--- config.mk ---
export PLATFORM = ihp-sg13g2
export DESIGN_NAME = sigma_delta_cic_decimator
export DESIGN_NICKNAME = d
export VERILOG_FILES = /design/src/rtl/sigma_delta_pkg.sv /design/src/rtl/cic_integrator.sv /design/src/rtl/sigma_delta_cic_decimator.sv
export SDC_FILE = /design/constraint.sdc
export NUM_CORES = 1
export LEC_CHECK = 0
export BUFFER_PORTS_ARGS = -buffer_cell sg13g2_buf_2
export CAP_MARGIN = 20
export CELL_PAD_IN_SITES_DETAIL_PLACEMENT = 1
export CELL_PAD_IN_SITES_GLOBAL_PLACEMENT = 2
export CORE_MARGIN = 20
export CORE_UTILIZATION = 42
export CTS_CLUSTER_SIZE = 7
export DETAILED_ROUTE_END_ITERATION = 10
export GPL_ROUTABILITY_DRIVEN = 0
export HOLD_SLACK_MARGIN = 0.08
export PLACE_DENSITY = 0.89
export SYNTH_ARGS = -nofsm -noshare
export SYNTH_HDL_FRONTEND = slang
export SYNTH_SLANG_ARGS = --single-unit
--- constraint.sdc ---
create_clock -name clk -period 5.15 [get_ports clk]
set_clock_uncertainty 0.1 [all_clocks]
set_input_delay 0.515 -clock clk [delete_from_list [all_inputs] [get_ports clk]]
set_output_delay 0.515 -clock clk [all_outputs]
set_load 0.02 [all_outputs]
--- src/rtl/sigma_delta_pkg.sv ---
// Shared constants and helpers for the sigma-delta CIC decimator.
// Sizes the modular accumulators and clamps wide signed values into a narrower range.
package sigma_delta_pkg;

  localparam int CIC_ORDER = 3;

  // Each integrator stage grows by log2(R) bits; two extra bits cover the +/-1 input and sign.
  function automatic int cic_acc_width(input int order, input int decim_log2);
    return order * decim_log2 + 2;
  endfunction

  function automatic logic signed [63:0] sat_signed(
    input logic signed [63:0] value,
    input int                 in_w,
    input int                 out_w
  );
    logic signed [63:0] maxVal;
    logic signed [63:0] minVal;
    maxVal = (64'sd1 <<< (out_w - 1)) - 64'sd1;
    minVal = -(64'sd1 <<< (out_w - 1));
    if (in_w <= out_w)
      return value;
    else if (value > maxVal)
      return maxVal;
    else if (value < minVal)
      return minVal;
    else
      return value;
  endfunction

endpackage

--- src/rtl/cic_integrator.sv ---
// One wrapping integrator stage of the CIC chain; the sum is allowed to overflow,
// which is what makes the later comb differences come out exact.
module cic_integrator
  import sigma_delta_pkg::*;
#(
  parameter int ACC_W = 20
) (
  input  logic                    clk,
  input  logic                    rst,
  input  logic                    en,
  input  logic signed [ACC_W-1:0] in,
  output logic signed [ACC_W-1:0] acc
);

  always_ff @(posedge clk or negedge rst) begin
    if (!rst)
      acc <= '0;
    else if (en)
      acc <= acc + in;
  end

endmodule

--- src/rtl/sigma_delta_cic_decimator.sv ---
// Third-order CIC decimator: 1-bit sigma-delta stream in, signed WIDTH-bit PCM out
// once every 2^DECIM_LOG2 accepted bits, with a one-cycle valid pulse after warm-up.
module sigma_delta_cic_decimator
  import sigma_delta_pkg::*;
#(
  parameter int WIDTH      = 16,
  parameter int DECIM_LOG2 = 6
) (
  input  logic                    clk,
  input  logic                    rst,
  input  logic                    en,
  input  logic                    sdIn,
  output logic signed [WIDTH-1:0] out,
  output logic                    outValid
);

  localparam int ACC_W = cic_acc_width(CIC_ORDER, DECIM_LOG2);
  localparam int SHIFT = CIC_ORDER * DECIM_LOG2 - (WIDTH - 1);

  if ((CIC_ORDER * DECIM_LOG2 < WIDTH - 1) || (DECIM_LOG2 < 1) || (ACC_W > 64)) begin : g_badParams
    $error("sigma_delta_cic_decimator: DECIM_LOG2 too small for WIDTH or out of range");
  end

  logic signed [ACC_W-1:0] w_x;
  logic signed [ACC_W-1:0] w_i1;
  logic signed [ACC_W-1:0] w_i2;
  logic signed [ACC_W-1:0] w_i3;
  logic signed [ACC_W-1:0] w_c1;
  logic signed [ACC_W-1:0] w_c2;
  logic signed [ACC_W-1:0] w_c3;
  logic signed [ACC_W-1:0] w_y;

  logic signed [ACC_W-1:0] r_d1;
  logic signed [ACC_W-1:0] r_d2;
  logic signed [ACC_W-1:0] r_d3;
  logic [DECIM_LOG2-1:0]   r_cnt;
  logic                    r_tick;
  logic [1:0]              r_warm;

  assign w_x = sdIn ? ACC_W'(1) : '1;

  // Stages 2 and 3 integrate the pre-edge value of the previous stage.
  cic_integrator #(.ACC_W(ACC_W)) u_int1 (.clk(clk), .rst(rst), .en(en), .in(w_x),  .acc(w_i1));
  cic_integrator #(.ACC_W(ACC_W)) u_int2 (.clk(clk), .rst(rst), .en(en), .in(w_i1), .acc(w_i2));
  cic_integrator #(.ACC_W(ACC_W)) u_int3 (.clk(clk), .rst(rst), .en(en), .in(w_i2), .acc(w_i3));

  assign w_c1 = w_i3 - r_d1;
  assign w_c2 = w_c1 - r_d2;
  assign w_c3 = w_c2 - r_d3;
  assign w_y  = w_c3 >>> SHIFT;

  always_ff @(posedge clk or negedge rst) begin
    if (!rst) begin
      r_cnt  <= '0;
      r_tick <= 1'b0;
    end else begin
      r_tick <= en && (&r_cnt);
      if (en)
        r_cnt <= r_cnt + DECIM_LOG2'(1);
    end
  end

  // The comb runs only in the tick cycle; the first two results flush the zeroed delays.
  always_ff @(posedge clk or negedge rst) begin
    if (!rst) begin
      r_d1     <= '0;
      r_d2     <= '0;
      r_d3     <= '0;
      r_warm   <= '0;
      out      <= '0;
      outValid <= 1'b0;
    end else if (r_tick) begin
      r_d1 <= w_i3;
      r_d2 <= w_c1;
      r_d3 <= w_c2;
      out  <= WIDTH'(sat_signed(64'(w_y), ACC_W, WIDTH));
      if (r_warm == 2'd2) begin
        outValid <= 1'b1;
      end else begin
        outValid <= 1'b0;
        r_warm   <= r_warm + 2'd1;
      end
    end else begin
      outValid <= 1'b0;
    end
  end

endmodule

==> results of run 1 <==
Yosys cell counts (5+ instances only):
cell type and n:
o21ai_1 119, buf_4 5, buf_8 12, mux2_1 28, xnor2_1 153, a21oi_1 68, nand2_1 174, nor2b_1 26
buf_1 96, nand2b_1 46, nand4_1 21, or4_1 11, nor4_1 22, and2_1 37, a21oi_2 5, inv_1 70
nand3b_1 6, and4_1 18, buf_2 15, a21o_1 26, nor4_2 6, nor3_2 6, nor3_1 46, a221oi_1 36
dfrbpq_1 146, nor2_1 109, a22oi_1 20, and3_1 22, or2_1 27, or3_1 6, nand3_1 61, xor2_1 30
per-stage QoR:
| step | total power (uW) | setup slack (ns) | util | hold WS [ns] | cell area (sq um) |
|---|---|---|---|---|---|
| after global routing | 7080 | 0.0147 | 0.450 | 0.193 | 21900 |
| after CTS | 6630 | 0.540 | 0.450 | 0.179 | 21900 |
| final | 6580 | 0.476 | 0.450 | 0.176 | 21900 |
| after global placement | 5110 | 0.778 | 0.417 | 0.166 | 20300 |
| after detailed placement | 5240 | 0.562 | 0.417 | 0.171 | 20300 |
| after floorplan | 4830 | 1.52 | - | 0.160 | 20700 |
kinds of logic after synthesis:
kind of cell,Yosys count
compound gates,275
buf+inv,200
xor+xnor,183
flops,146
mux,30
simple gates,651
layout make-up:
| type | count | area [sq um] |
|---|---|---|
| fill | 3471 | 26700 |
| multi-input combinational | 1139 | 12000 |
| sequential | 146 | 7150 |
| clock buffer | 49 | 1500 |
| timing repair buffer | 106 | 806 |
| inverter | 71 | 388 |
| clock inverter | 14 | 76.2 |
sequential cells by signal, summed over array words and instances (netlist names):
signal and count:
out 16, outValid 1, r_cnt 6, r_d1 20, r_d2 20, r_d3 20, r_tick 1, r_warm 2
u_int1.acc 20, u_int2.acc 20, u_int3.acc 20
tightest hold or removal path: stages (launching register included):
cell and delay [ns]:
dfrbpq_1 0.18, inv_1 0.03, nor2_1 0.03
power groups by stage:
stage | Clock (uW) | Sequential (uW) | Combinational, uW
global route | 1430 | 2470 | 3180
global placement | 0 | 2410 | 2700
CTS | 1380 | 2420 | 2830
finish | 1360 | 2410 | 2820
detailed placement | 0 | 2430 | 2810
floorplan | 0 | 2220 | 2610
per-layer routing:
layer	vias to the layer above	share of wire	track usage
Metal5	-	0	0
Metal3	64	0.42	0.108
Metal1	5219	-	-
Metal4	0	0.010	0
Metal2	4417	0.57	0.180
path summary, 6_finish.rpt:
check,start,to,depth (start not counted)
setup / recovery,u_int3.acc[2],out[3],23
hold / removal,r_cnt[5],r_tick,2
setup reg to reg,u_int3.acc[2],out[3],23
hold reg to reg,r_cnt[5],r_tick,2
max in group asynchronous,rst,r_warm[0],7
min in group asynchronous,rst,u_int1.acc[6],1
==> run metrics, run 1 <==
Final Max Tran Viols=0; H-tree levels=5; Cell variety after synth=40; P_leak=1.63 uW; Setup CP Type=register to register; most common cell after layout, fill and taps aside=nand2_1; latest clock arrival within the worst-skew pair=0.37 ns; Compound-Gate Fraction of Synth Area=0.138; overall global routing resource usage=0.0702; Final setup viols=0; Clock Sinks=146; Inst Count DP=1462; Startpoint Class=register; boundary pin count=21; Top FF cell, synth=dfrbpq_1; CTS buffer count=49; DRC viols=0; max-fanout violation count=1; Final Hold Vio Count=0; iteration-0 DRC count of the detailed router=419; Metal3 Wirelength=15200 um; sequential share of the synthesized area=0.345; first-pass GRT wire length=61400 um; Crit Path Max Fanout=8; xor and xnor area share after synthesis=0.128; Post-Synthesis Cells=1485; via count=9700; Routed WL=35800 um; Hold Path Class=register to register; logic gate share of total power=0.428; share of the synthesized area in the top cell type=0.345; Setup TNS=0 ns; CTS tree=done; Peak supply drop=0.00440 V; Worst Tran Pin Value=0.410 ns; Synth Net Count=1489; CP max stage cell=a221oi_1; Post-CTS Setup Bufs=0; cell mode on critical path=nand3_1; Relative slew margins=0.837; failing checks=fanout limit; Crit path buffers/inverters=2; simple-gate portion of the synthesized area=0.284; Routed Metal2 length=20200 um; synth-to-layout area growth=5.56%; WL Metal4=369 um; Net Sw Power=2310 uW; outcome=finished with violations; most frequent cells in the layout=nand2_1 (174), xnor2_1 (153), dfrbpq_1 (146); Post-Syn Area=20700 sq um; per-cell routed wire length=23.5 um; Critical Path RT=5.30 ns; post-DP HPWL=27300 um; shortest period the worst path allows=4.67 ns; tap cells=0; unrepaired setup endpoints after global routing=no; core footprint=48600 sq um; Cell Rows=58; Clock power frac=0.206; vias in the first global route=10.4k; initial antenna violation count=0; Die X=262 um; crit share post-route=0.908; Synth area leaders=dfrbpq_1 (35%), xnor2_1 (11%), nand2_1 (6.1%); vias per cell=6.36; Reg2Reg Setup Slack=0.48 ns; crit-path cells=buf_1 -> nor2b_1 -> nor2_1 -> xnor2_1 -> nor2_1 -> o21ai_1 -> a221oi_1 -> o21ai_1 -> a21o_1 -> a21o_2 -> nand3_1 -> nand3_1 -> a221oi_1 -> nor3_2 -> or4_1 -> nand3_1 -> a21oi_2 -> nor4_2 -> nand3b_1 -> mux2_1 -> a21o_1 -> buf_1 -> nand2b_1; largest family of logic cells by synthesized area=simple AND/OR/NAND/NOR gates; CP arrival=4.82 ns; CP peak stage delay=0.36 ns; largest net degree at the start of global routing=17; switching share of power=0.351; Die Ht=262 um; Routed Antenna Nets=0; antenna cells=0; Int Pwr=4270 uW; synth warn=1; sequential power share=0.366; Worst-path clk slew=0.03 ns; Layout Cells excl Fill=1525; die area=68700 sq um; crit end category=register; CTS resizes=0; drt first pass iters=4; Synth Register Bits=146; Root Driver=buf_8; CTS Buffer Depth=3; mux contribution to synthesized area=0.0264; MaxCap Viol Count=0; Mean Syn Cell Area=14.0 sq um; FMAX=0.214 GHz; grt ovf=0; Buffers on Ports=20; Nets=1517; CTS Hold Bufs=0; cell area power density=301 nW/um^2; Initial Util=0.426; layout cell share with drive strength beyond 1=0.0636; dominant cell type by area after synthesis=dfrbpq_1; family with the most delay on the worst path=simple AND/OR/NAND/NOR gates
Power figures use the tool's default switching activity.
==> run 2, diff against run 1 <==
CORE_MARGIN = 25   (was 20)
==> run metrics, run 2 (same netlist as run 1, synthesis figures left out) <==
CTS resizes=0 (unchanged); unrepaired setup endpoints after global routing=no; first-pass GRT wire length=60700 um (-1.1%); post-DP HPWL=27700 um (+1.4%); shortest period the worst path allows=4.63 ns (-0.0485 ns); Final Max Tran Viols=0 (unchanged); CTS buffer count=49 (unchanged); initial antenna violation count=0 (unchanged); vias in the first global route=10.2k (-2.1%); CTS tree=done; outcome=finished with violations; synth-to-layout area growth=5.66% (about the same); fin area=21900 sq um (about the same); Peak supply drop=0.0111 V (+150%); boundary pin count=21 (unchanged); Routed WL=36100 um (+0.70%); die area=74100 sq um (+7.8%); Routed Antenna Nets=0 (unchanged); grt ovf=0 (unchanged); Nets=1520 (+0.20%); Worst-path clk slew=0.03 ns (about the same); Die X=272 um (+3.8%); # fillers=3462 (-0.26%); Startpoint Class=register; cell area power density=301 nW/um^2 (about the same); via count=9784 (+0.87%); Critical Path RT=5.29 ns (about the same); P_leak=1.62 uW (-0.63%); MaxCap Viol Count=0 (unchanged); DRC viols=0 (unchanged); Initial Util=0.427 (+0.000925); drt first pass iters=4 (unchanged); most frequent cells in the layout=nand2_1 (174), xnor2_1 (153), dfrbpq_1 (146); Hold Path Class=register to register; CTS Buffer Depth=3 (unchanged); vias per cell=6.40 (+0.67%); Crit Path Max Fanout=8 (unchanged); Root Driver=buf_8; Placed Area=20300 sq um (+0.11%); overall global routing resource usage=0.0657 (-0.00451); Setup TNS=0 ns (unchanged); Setup CP Type=register to register; Buffers on Ports=20 (unchanged); CTS Hold Bufs=0 (unchanged); Final Hold Vio Count=0 (unchanged); max-fanout violation count=1 (unchanged); crit end category=register; Post-CTS Setup Bufs=0 (unchanged); per-cell routed wire length=23.6 um (+0.50%); FMAX=0.216 GHz (+1.0%); CP arrival=4.76 ns (-0.06 ns); iteration-0 DRC count of the detailed router=457 (+9.1%); largest net degree at the start of global routing=17 (unchanged); tap cells=0 (unchanged); core footprint=48500 sq um (-0.22%); Cell Rows=58 (unchanged); Relative slew margins=0.842 (+0.00529); most common cell after layout, fill and taps aside=nand2_1; Worst Tran Pin Value=0.396 ns (-0.0133 ns); layout cell share with drive strength beyond 1=0.0635 (-0.000125); Clock Sinks=146 (unchanged); H-tree levels=5 (unchanged); Final setup viols=0 (unchanged); antenna cells=0 (unchanged); Die Ht=272 um (+3.8%); crit share post-route=0.898 (-0.00942); failing checks=fanout limit; latest clock arrival within the worst-skew pair=0.37 ns (about the same)
run 2: cell types whose count changed in the layout (fill, tap and decap cells not counted), sizes merged:
cell  delta
buf      +3
run 2: power by group:
part           internal [uW]  switching (uW)  total, uW
clock network            929             419       1350
registers               2100             308       2410
logic                   1250            1590       2830
run 2: worst max-delay path, stage by stage, from the launching register on:
cell      delay [ns]
dfrbpq_1        0.22
buf_1           0.15
nor2b_1         0.29
nor2_1          0.16
xnor2_1         0.24
a21oi_2         0.14
o21ai_1         0.17
a221oi_1        0.24
o21ai_1         0.31
xnor2_1         0.22
a22oi_1         0.15
a21o_1          0.15
a221oi_1        0.22
nor3_1          0.13
nor4_2          0.21
nor4_1          0.11
nor3_2          0.16
a221oi_1        0.10
o21ai_1         0.16
a21o_1          0.22
mux2_1          0.20
a21o_1          0.17
buf_1           0.18
nand3_1         0.10
run 2: metrics by stage:
step | instances | util | total power (uW) | hold WS [ns] | worst slack, ns
final | 1528 | 0.451 | 6590 | 0.177 | 0.525
after global routing | 1528 | 0.451 | 7080 | 0.189 | 0.0486
after CTS | 1528 | 0.451 | 6630 | 0.182 | 0.602
after detailed placement | 1465 | 0.419 | 5240 | 0.175 | 0.650
after global placement | 1465 | 0.419 | 5110 | 0.169 | 0.835
after floorplan | 1485 | - | 4830 | 0.160 | 1.52
run 2: area by class of cell:
cell class	count	area [sq um]	area share
Clock buffer	49	1500	0.0687
Clock inverter	14	76.2	0.00348
Inverter	71	388	0.0177
Multi-Input combinational cell	1139	12000	0.546
Sequential cell	146	7150	0.327
Timing Repair Buffer	109	827	0.0378
run 2: layer usage:
| metal | wire length [um] | vias to the layer above | part of all wire | track usage |
|---|---|---|---|---|
| Metal5 | 0 | - | 0 | 0 |
| Metal4 | 461 | 0 | 0.013 | 0.000586 |
| Metal1 | - | 5227 | - | - |
| Metal3 | 15100 | 107 | 0.42 | 0.101 |
| Metal2 | 20500 | 4450 | 0.57 | 0.169 |
run 2: final timing paths:
check | from | endpoint | slack, ns | depth (start not counted)
min in group asynchronous | rst | u_int1.acc[5] | 0.29 | 1
max | u_int3.acc[2] | out[2] | 0.52 | 23
min reg2reg | r_cnt[5] | r_cnt[5] | 0.18 | 1
max in group asynchronous | rst | r_d1[15] | 3.53 | 6
min | r_cnt[5] | r_cnt[5] | 0.18 | 1
max reg2reg | u_int3.acc[2] | out[2] | 0.52 | 23
==> run 3, diff against run 2 <==
ABC_AREA = 1   (was not set)
CORE_UTILIZATION = 40   (was 42)
PLACE_DENSITY = 0.88   (was 0.89)
==> run metrics, run 3 <==
Cell Rows=55 (-5.2%); DRC viols=0 (unchanged); CP max stage cell=dfrbpq_1; synth warn=1 (unchanged); Post-Synthesis Cells=1375 (-7.4%); vias per cell=5.52 (-14%); Hold Path Class=register to register; Die Ht=262 um (-3.8%); CTS Buffer Depth=3 (unchanged); drt first pass iters=5 (+1); outcome=finished with violations; failing checks=fanout limit; setup ws final=1.54 ns (+1.02 ns); post-DP HPWL=21000 um (-24%); Synth Register Bits=146 (unchanged); Root Driver=buf_8; Setup CP Type=register to register; via count=8082 (-17%); CTS Hold Bufs=0 (unchanged); boundary pin count=21 (unchanged); share of the synthesized area in the top cell type=0.399 (+0.0536); initial antenna violation count=0 (unchanged); unrepaired setup endpoints after global routing=no; CTS buffer count=49 (unchanged); H-tree levels=5 (unchanged); WL Metal4=158 um (-66%); grt ovf=0 (unchanged); Buffers on Ports=20 (unchanged); Final Hold Vio Count=0 (unchanged); shortest period the worst path allows=3.61 ns (-1.02 ns); cell mode on critical path=nand2_2; per-cell routed wire length=18.5 um (-22%); first-pass GRT wire length=47800 um (-21%); Final Max Tran Viols=0 (unchanged); iteration-0 DRC count of the detailed router=231 (-49%); pre-CTS WS=1.50 ns (+0.853 ns); antenna cells=0 (unchanged); overall global routing resource usage=0.0545 (-0.0111); worst reg-to-reg path cell count=33 (+43%); sequential share of the synthesized area=0.399 (+0.0536); WHS Path Cells=1 (unchanged); crit share post-route=0.701 (-0.198); CP peak stage delay=0.27 ns (-0.04 ns); MaxCap Viol Count=0 (unchanged); most frequent cells in the layout=nand2_1 (314), nor2_1 (187), dfrbpq_1 (146); Post-CTS Setup Bufs=0 (unchanged); die area=68500 sq um (-7.5%); Top FF cell, synth=dfrbpq_1; Synth area leaders=dfrbpq_1 (40%), nand2_1 (13%), nor2_1 (7.6%); Startpoint Class=register; vias in the first global route=8635 (-15%); layout cell share with drive strength beyond 1=0.105 (+0.0418); Crit Path Max Fanout=8 (unchanged); FMAX=0.277 GHz (+28%); CTS tree=done; Post-synth top cells=nand2_1 (314), nor2_1 (187), dfrbpq_1 (146); Metal3 Wirelength=11100 um (-26%); Die X=262 um (-3.8%); Worst Tran Pin Value=0.237 ns (-0.159 ns); crit end category=register; Initial Util=0.409 (-0.0187); largest net degree at the start of global routing=17 (unchanged); latest clock arrival within the worst-skew pair=0.38 ns (about the same); Clock Sinks=146 (unchanged); Mean Syn Cell Area=13.0 sq um (-6.5%); Nets=1455 (-4.3%); Routed Antenna Nets=0 (unchanged); count leader, synth=nand2_1; Critical Path RT=5.29 ns (about the same); Synth Net Count=1379 (-7.4%); Setup TNS=0 ns (unchanged); Relative slew margins=0.905 (+0.0635); Routed WL=27000 um (-25%); max-fanout violation count=1 (unchanged); Final setup viols=0 (unchanged); most common cell after layout, fill and taps aside=nand2_1; Cell variety after synth=29 (-28%); Worst-path clk slew=0.02 ns (about the same); synth-to-layout area growth=9.55%; post-layout util=0.448 (-0.00385); dominant cell type by area after synthesis=dfrbpq_1; core footprint=43900 sq um (-9.5%); tap cells=0 (unchanged); Routed Metal2 length=15800 um (-23%); CTS resizes=0 (unchanged); Post-Syn Area=17900 sq um (-13%); CP arrival=3.75 ns (-1.01 ns)
-- run 3: path summary, 6_finish.rpt --
check | slack (ns) | end | from
worst max-delay path | 1.54 | out[6] | u_int3.acc[1]
worst min-delay path | 0.17 | r_cnt[2] | r_cnt[2]
worst max register to register | 1.54 | out[6] | u_int3.acc[1]
worst min register to register | 0.17 | r_cnt[2] | r_cnt[2]
max in group asynchronous | 3.54 | u_int1.acc[2] | rst
min in group asynchronous | 0.30 | r_d1[18] | rst
-- run 3: worst max-delay path: cells and delay by family (launching register included) --
kind                      cells  cell delay [ns]
xor gates and xnor gates      3             0.49
DFF                           1             0.27
AOI/OAI and AO/OA             1             0.09
buffers and inverters         1             0.24
and+or+nand+nor              28             2.34
-- run 3: cell type report --
class | instances | area (sq um)
clock buffers | 49 | 1500
clock inverters | 14 | 76.2
multi-input cells | 1061 | 9660
fillers | 3182 | 24300
flip-flops and latches | 146 | 7150
inverters | 104 | 577
repair buffers | 89 | 682
-- run 3: stage by stage --
stage	instance area, sq um	cells	hold WS, ns
after floorplan	17900	1375	0.156
after global placement	18100	1400	0.166
after detailed placement	18100	1400	0.168
after CTS	19700	1463	0.178
after global routing	19700	1463	0.193
final	19700	1463	0.172
-- run 3: per-layer routing --
layer | part of all wire | track usage | vias up
Metal5 | 0 | 0 | -
Metal4 | 0.0058 | 0 | 0
Metal3 | 0.41 | 0.0843 | 27
Metal2 | 0.58 | 0.140 | 3445
Metal1 | - | - | 4610
-- run 3: cell families after synthesis --
logic type	synth area share
and+or+nand+nor	0.337
xor gates and xnor gates	0.100
buffers and inverters	0.0628
DFF	0.399
muxes	0.00303
AOI/OAI and AO/OA	0.0978
Power of run 3 is left out: the tool's default activity adds up to more than one toggle a clock period on the data nets, which glitch-free logic cannot reach.
